**src/rtl/shift_left_pkg.sv**
```systemverilog
// Shared definitions for the shift_left registered shifter/rotator.
//   WIDTH_DEFAULT : default operand/result width
//   mode_e        : shift mode encoding applied to the rotate input
//   carry_of      : reference carry-out for an operand/width/shift amount
package shift_left_pkg;

  localparam int unsigned WIDTH_DEFAULT = 4;

  typedef enum logic {
    MODE_LSL = 1'b0,
    MODE_ROL = 1'b1
  } mode_e;

  // Last bit leaving the MSB end; zero when nothing leaves (shamt = 0)
  // and for out-of-range amounts (shamt >= width).
  function automatic logic carry_of(input logic [63:0] data,
                                    input int unsigned width,
                                    input int unsigned shamt);
    if (shamt == 0 || shamt >= width) begin
      return 1'b0;
    end
    return data[width - shamt];
  endfunction

endpackage

```
**src/rtl/shift_left_stage.sv**
```systemverilog
// One barrel stage: shifts or rotates left by STAGE_SHIFT when enabled.
//   data     : stage input
//   enable   : apply this stage's shift
//   rotate   : 0 = zero fill, 1 = wrap MSBs into LSBs
//   data_out : stage output
//   bit_out  : last bit leaving the MSB end (0 when disabled)
module shift_left_stage
  import shift_left_pkg::*;
#(
  parameter int unsigned WIDTH       = WIDTH_DEFAULT,
  parameter int unsigned STAGE_SHIFT = 1
) (
  input  logic [WIDTH-1:0] data,
  input  logic             enable,
  input  logic             rotate,
  output logic [WIDTH-1:0] data_out,
  output logic             bit_out
);

  logic [WIDTH-1:0] shifted;
  logic [WIDTH-1:0] rotated;

  assign shifted = {data[WIDTH-STAGE_SHIFT-1:0], {STAGE_SHIFT{1'b0}}};
  assign rotated = {data[WIDTH-STAGE_SHIFT-1:0], data[WIDTH-1:WIDTH-STAGE_SHIFT]};

  always_comb begin
    data_out = data;
    bit_out  = 1'b0;
    if (enable) begin
      data_out = (mode_e'(rotate) == MODE_ROL) ? rotated : shifted;
      bit_out  = data[WIDTH-STAGE_SHIFT];
    end
  end

endmodule

```
**src/rtl/shift_left.sv**
```systemverilog
// Registered left shifter/rotator with a one-cycle valid pipeline.
//   clk, rst  : clock, synchronous active-high reset
//   in_valid  : operand/controls valid this cycle
//   n1        : operand
//   shamt     : shift amount
//   rotate    : 0 = logical shift left, 1 = rotate left
//   out_valid : result/carry_out valid
//   result    : shifted/rotated operand (held while out_valid = 0)
//   carry_out : last bit shifted off the MSB end (held while out_valid = 0)
module shift_left
  import shift_left_pkg::*;
#(
  parameter int unsigned WIDTH   = WIDTH_DEFAULT,
  parameter int unsigned SHAMT_W = $clog2(WIDTH)
) (
  input  logic               clk,
  input  logic               rst,
  input  logic               in_valid,
  input  logic [WIDTH-1:0]   n1,
  input  logic [SHAMT_W-1:0] shamt,
  input  logic               rotate,
  output logic               out_valid,
  output logic [WIDTH-1:0]   result,
  output logic               carry_out
);

  logic [WIDTH-1:0] stage_data  [SHAMT_W+1];
  logic             stage_carry [SHAMT_W+1];
  logic             carry_d;

  assign stage_data[0]  = n1;
  assign stage_carry[0] = 1'b0;

  // The carry is taken from the highest enabled stage: its input has already
  // been moved by the lower stages, so the bit it spills is n1[WIDTH-shamt]
  // in both modes for any in-range amount.
  for (genvar i = 0; i < SHAMT_W; i++) begin : g_stage
    logic spill;

    shift_left_stage #(
      .WIDTH       (WIDTH),
      .STAGE_SHIFT (2 ** i)
    ) u_stage (
      .data     (stage_data[i]),
      .enable   (shamt[i]),
      .rotate   (rotate),
      .data_out (stage_data[i+1]),
      .bit_out  (spill)
    );

    assign stage_carry[i+1] = shamt[i] ? spill : stage_carry[i];
  end

  // Out-of-range amounts (non power-of-2 WIDTH only) never report a carry.
  always_comb begin
    carry_d = 1'b0;
    if (int'(shamt) < int'(WIDTH)) begin
      carry_d = stage_carry[SHAMT_W];
    end
  end

  always_ff @(posedge clk) begin
    if (rst) begin
      out_valid <= 1'b0;
      result    <= '0;
      carry_out <= 1'b0;
    end else begin
      out_valid <= in_valid;
      if (in_valid) begin
        result    <= stage_data[SHAMT_W];
        carry_out <= carry_d;
      end
    end
  end

endmodule

```
**config.mk**
```make
export PLATFORM = asap7
export DESIGN_NAME = shift_left
export DESIGN_NICKNAME = d
export VERILOG_FILES = /design/src/rtl/shift_left_pkg.sv /design/src/rtl/shift_left_stage.sv /design/src/rtl/shift_left.sv
export SDC_FILE = /design/constraint.sdc
export NUM_CORES = 1
export LEC_CHECK = 0
export BUFFER_PORTS_ARGS = -buffer_cell BUFx2_ASAP7_75t_R
export CORE_AREA = 1 1 5.1 5.3
export CORNER = TC
export CTS_BUF_LIST = BUFx4_ASAP7_75t_R
export DETAILED_ROUTE_END_ITERATION = 8
export DIE_AREA = 0 0 6.1 6.3
export PLACE_DENSITY_LB_ADDON = 0.2
export SLEW_MARGIN = 20
export SYNTH_ARGS = -nofsm -noshare
export SYNTH_HDL_FRONTEND = slang
export SYNTH_SLANG_ARGS = --single-unit
export TNS_END_PERCENT = 30
```
**constraint.sdc**
```tcl
# times in ps, capacitances in fF
create_clock -name clk -period 190 [get_ports clk]
set_clock_uncertainty 10 [all_clocks]
set_input_delay 9.5 -clock clk [delete_from_list [all_inputs] [get_ports clk]]
set_output_delay 9.5 -clock clk [all_outputs]
set_load 10 [all_outputs]
```
==> flow_metrics.tcl, run 1 <==
set metrics [dict create \
    syn_to_final_growth_pct 51.05 \
    slew_headroom 0.8421 \
    cts_buffers 3 \
    pin_count 16 \
    r2r_cells 3 \
    postSynthCellCount 42 \
    fillers 97 \
    wl_per_cell_um 1.032 \
    track_usage 0.03403 \
    hold_path_class "in -> reg" \
    holdPathStages 4 \
    end_kind "output port" \
    finalSetupViolCount 0 \
    cp-start-kind "register" \
    drc 0 \
    ff2ff_setup_slack_ps 57 \
    cts.sinks 6 \
    rsz0062_at_grt "false" \
    multi_input_area_sq_um 2.624 \
    crit_path_max_fanout 2 \
    worst-endpoint-required_ps 171 \
    fin_crit_ps 169.4 \
    die_height_um 6.300 \
    tightest_slew_ps 50.54 \
    final_area_sq_um 7.377 \
    yosysWarnings 1 \
    grt_first_pass_wirelength_um 159 \
    seq_area_sq_um 1.750 \
    fp.dieW_um 6.100 \
    avgSynthCellArea_sq_um 0.1163 \
    drt_wl_total_um 96 \
    placedInstanceArea_sq_um 6.780 \
    post-cts-setup-buffers 0 \
    hold_start "rst" \
    path_clk_slew_ps 11 \
    worst_ep_arrival_time_ps 150 \
    portBuffers 15 \
    fin_tns_setup_ps 0 \
    drive_gt1_frac 0.5556 \
    ys_types 14 \
    crit_type "reg -> out" \
    drv_slew 0 \
    drt_iter0_drc 6 \
    yosysTopAreaCell "DFFHQNx1" \
    p_leak_nw 5.621 \
    grt_pass1_vias 431 \
    clockBufferDepth 2 \
    grt_start_max_net_pins 10 \
    drt-vias-per-instance 4.645 \
    p_per_area_nw_per_um2 15710 \
    syn_nets 52 \
    nets 75 \
    firstDrtPassIters 4 \
    htreeDepth 1 \
    place_congestion 0.4690 \
    fmax_mhz 5904 \
    fin_crit_sh 0.8915 \
    rows 15 \
    core_area_sq_um 16.40 \
    yosysTopAreaCellShare 0.3582 \
    syn-cell-area_sq_um 4.884 \
    whs_endpoint "out_valid" \
    netlist_top_cells_area "DFFHQNx1 36%, OA211x2 9.6%, AND2x2 9.0%" \
    finish.utilization 0.4498 \
    antenna-diode-count 0 \
    gr-total-overflow 0 \
    cts-root-buf "BUFx4" \
    dp_hpwl_um 76.30 \
    hold_violations 0 \
    cts_tree "built" \
    clk-insertion-delay-late_ps 45 \
    reg2reg_to "result[2]" \
    max_cap_viol_count 0 \
    ir_drop_mv 2.508 \
    r2r_start "result[2]" \
    run_status "finished clean" \
    yosysSeqAreaShare 0.3582 \
    start_util 0.2978 \
    vias 432 \
    route.antenna.remaining_nets 0 \
    die-area_sq_um 38.43 \
    synth-seq-cells 6 \
]
## layer usage
metal	track usage	vias to the layer above	wire (um)
M7	0	-	0
M6	0	0	0
M5	0.03917	0	9
M4	0.02064	9	14
M3	0.05289	31	41
M2	0.05918	208	30
M1	-	184	-
## cell families after synthesis
| group | synth area share |
|---|---|
| compound gates | 0.3104 |
| buf+inv | 0.1045 |
| flops | 0.3582 |
| simple gates | 0.2269 |
## cells in the mapped netlist
master    count
DFFHQNx1      6
NOR2x1        1
OA22x2        1
AND3x1        1
NAND2x1       2
AO21x1        4
AND2x4        1
INVx1        10
AND2x2        5
AO221x1       3
OA211x2       4
OR2x2         2
AO32x1        1
BUFx2         1
## critical path: stages, from the launching register on
cell      delay [ps]
DFFHQNx1          55
INVx1             12
BUFx2             37
## metrics by stage
stage / hold slack [ps] / std cells / total power [W] / setup WS, ps
floorplan: 19.27 / 42 / 0.00006610 / 2.245
CTS: 8.547 / 93 / 0.0001166 / 19.91
global placement: 41.12 / 86 / 0.00007431 / 28.99
detailed placement: 41.23 / 86 / 0.00007427 / 27.68
finish: 8.874 / 93 / 0.0001159 / 20.61
global route: 11.17 / 93 / 0.0001193 / 17.41
## area by class of cell
type                    instances  share of cell area
multi-input cells              25              0.3557
flip-flops and latches          6              0.2372
repair buffers                 19              0.1877
well taps                      30              0.1186
inverters                      10             0.05929
clock buffers                   3             0.04150
## sequential cells by signal (all words and copies together), names as in the netlist
register and count:
carry_out 1, out_valid 1, result 4
## layout by cell type, fill, tap and decap left out
cell type	instances
NOR2x1	1
OA22x2	1
AO32x1	1
AO21x1	4
BUFx4	3
OR2x2	2
AND3x1	1
AND2x2	5
OA211x2	4
AO221x1	3
AND2x4	1
INVx1	10
DFFHQNx1	6
NAND2x1	2
BUFx2	19
## power breakdown
group          switching [W]  total (W)  internal [W]
sequential       0.000000864  0.0000414     0.0000405
clock              0.0000130  0.0000411     0.0000281
combinational      0.0000192  0.0000334     0.0000142
## how the worst max path moves through the flow
| stage | startpoint | end | slack (ps) | cells after the start |
|---|---|---|---|---|
| global placement | shamt[0] | carry_out | 29 | 5 |
| floorplan | result[2] | result[2] | 2 | 3 |
| global route | result[3] | result[3] | 17 | 2 |
| CTS | result[3] | result[3] | 20 | 2 |
| finish | result[3] | result[3] | 21 | 2 |
| detailed placement | shamt[0] | carry_out | 28 | 5 |
## timing repair
item	4_1_cts	5_1_grt
gates resized for setup	0	0
endpoints found under the hold margin	3	0
hold buffers	4	0
Power figures use the tool's default switching activity.
==> run 2: changes to the inputs <==
==> constraint.sdc (replaced) <==
# times in ps, capacitances in fF
create_clock -name clk -period 200 [get_ports clk]
set_clock_uncertainty 10 [all_clocks]
set_input_delay 10 -clock clk [delete_from_list [all_inputs] [get_ports clk]]
set_output_delay 10 -clock clk [all_outputs]
set_load 10 [all_outputs]
==> run 2 against run 1 <==
  * Count of clock-buffer cells in the layout is the same
  * Power fell by 5.9%
  * Via count down 0.93%
  * Combinational power is 6.9% lower
  * Final area decreased by 0.99%
  * Worst hold slack worse by 8.1 ps
  * Core utilization decreased by 0.44 points
  * Clock power down 6.1%
  * Critical path depth is the same
  * Die area is the same
  * Critical path type unchanged
==> flow_metrics.tcl, run 2 (same netlist as run 1, synthesis figures left out) <==
set metrics [dict create \
    hold_violations 0 \
    crit_type "reg -> out" \
    path_clk_slew_ps 11 \
    die_height_um 6.300 \
    fmax_mhz 5893 \
    antenna-diode-count 0 \
    die-area_sq_um 38.43 \
    layout_common_cells "18 x BUFx2, 10 x INVx1, 6 x DFFHQNx1" \
    setup_ws_ps 30.31 \
    drt_iter0_drc 9 \
    crit_path_start "result[3]" \
    fp.dieW_um 6.100 \
    nets 74 \
    worst_ep_arrival_time_ps 150 \
    worst-endpoint-required_ps 180 \
    gr-total-overflow 0 \
    fillers 91 \
    drt-vias-per-instance 4.652 \
    post_cts_resized 0 \
    slew_headroom 0.8421 \
    crit_path_max_fanout 2 \
    grt_first_pass_wirelength_um 165 \
    clk-insertion-delay-late_ps 45 \
    grt_start_max_net_pins 10 \
    multi_input_area_sq_um 2.624 \
    reg2reg_to "result[2]" \
    ff2ff_setup_slack_ps 67 \
    crit_slowest_cell "DFFHQNx1" \
    seq_area_sq_um 1.750 \
    worstSetupEndpoint "result[3]" \
    drc 0 \
    route.antenna.remaining_nets 0 \
    tightest_slew_ps 50.53 \
    place_congestion 0.4689 \
    hold_buffers 3 \
    p_leak_nw 5.540 \
    vias 428 \
    end_kind "output port" \
    cts.sinks 6 \
    core_area_sq_um 16.40 \
    wl_per_cell_um 0.9783 \
    rsz0062_at_grt "false" \
    largestRegisters "result (4), carry_out (1), out_valid (1)" \
    drv_slew 0 \
    max_cap_viol_count 0 \
    htreeDepth 1 \
    p_per_area_nw_per_um2 14930 \
    fin_crit_sh 0.8484 \
    portBuffers 15 \
    post-cts-setup-buffers 0 \
    regMostFlops "result" \
    cts_tree "built" \
    cpPeakStageDelay_ps 55 \
    fin_crit_ps 169.7 \
    clockBufferDepth 2 \
    drt_wl_total_um 90 \
    cts_buffers 3 \
    cp-start-kind "register" \
    track_usage 0.03441 \
    grt_pass1_vias 435 \
    drive_gt1_frac 0.5484 \
    fin_tns_setup_ps 0 \
    place_worst_setup_slack_ps 37.05 \
    firstDrtPassIters 2 \
    layout_commonest_cell "BUFx2" \
    pin_count 16 \
    crit_chain "INVx1 > BUFx2" \
    r2r_cells 3 \
    ir_drop_mv 3.005 \
    cts-root-buf "BUFx4" \
    run_status "finished clean" \
    rows 15 \
    start_util 0.2978 \
    hold_path_class "in -> reg" \
    r2r_start "result[2]" \
    largest_register_ffs 4 \
    finalSetupViolCount 0 \
    syn_to_final_growth_pct 49.56 \
]
==> run 2: cell count changes in the layout (fill, tap and decap cells not counted) <==
cell,change
BUFx2,-1
==> run 2: final cells by class <==
| cell class | instances | share of cell area |
|---|---|---|
| Clock buffer | 3 | 0.04192 |
| Inverter | 10 | 0.05988 |
| Multi-Input combinational cell | 25 | 0.3593 |
| Sequential cell | 6 | 0.2395 |
| Tap cell | 30 | 0.1198 |
| Timing Repair Buffer | 18 | 0.1796 |
==> run 2: layer usage <==
layer	wire length, um	global-route usage	up-vias	share of wire
M7	0	0	-	0
M6	0	0	0	0
M5	8	0.03591	0	0.089
M4	13	0.02523	9	0.14
M3	36	0.05126	32	0.40
M2	31	0.06224	205	0.34
M1	-	-	182	-
==> run 2: how the worst min path moves through the flow <==
stage                         from  depth (start not counted)         to  slack [ps]
after CTS                 shamt[1]                          3  result[2]           1
after floorplan                rst                          2  result[3]          20
after global routing      shamt[1]                          3  result[2]           2
final                     shamt[1]                          3  result[2]         0.8
after detailed placement  in_valid                          2  out_valid          42
after global placement    in_valid                          2  out_valid          42
==> run 2: power by group <==
group	total [W]	switching, W	internal, W	leakage, nW
Clock	0.0000386	0.0000119	0.0000267	0.358
Combinational	0.0000311	0.0000180	0.0000131	3.82
Sequential	0.0000394	0.000000831	0.0000385	1.36
==> run 2: through the flow <==
step	utilization	cell area, sq um	total power [W]	hold WS [ps]	cells
finish	0.4453	7.305	0.0001091	0.7944	92
detailed placement	0.4133	6.780	0.00007054	41.70	86
CTS	0.4453	7.305	0.0001098	1.033	92
global placement	0.4133	6.780	0.00007059	41.61	86
global route	0.4453	7.305	0.0001133	2.159	92
floorplan	-	4.884	0.00006280	19.77	42
==> run 2: worst max-delay path: cells and delay by family, from the launching register on <==
kind                   cells  cell delay (ps)
DFF                        1               55
buffers and inverters      2               50
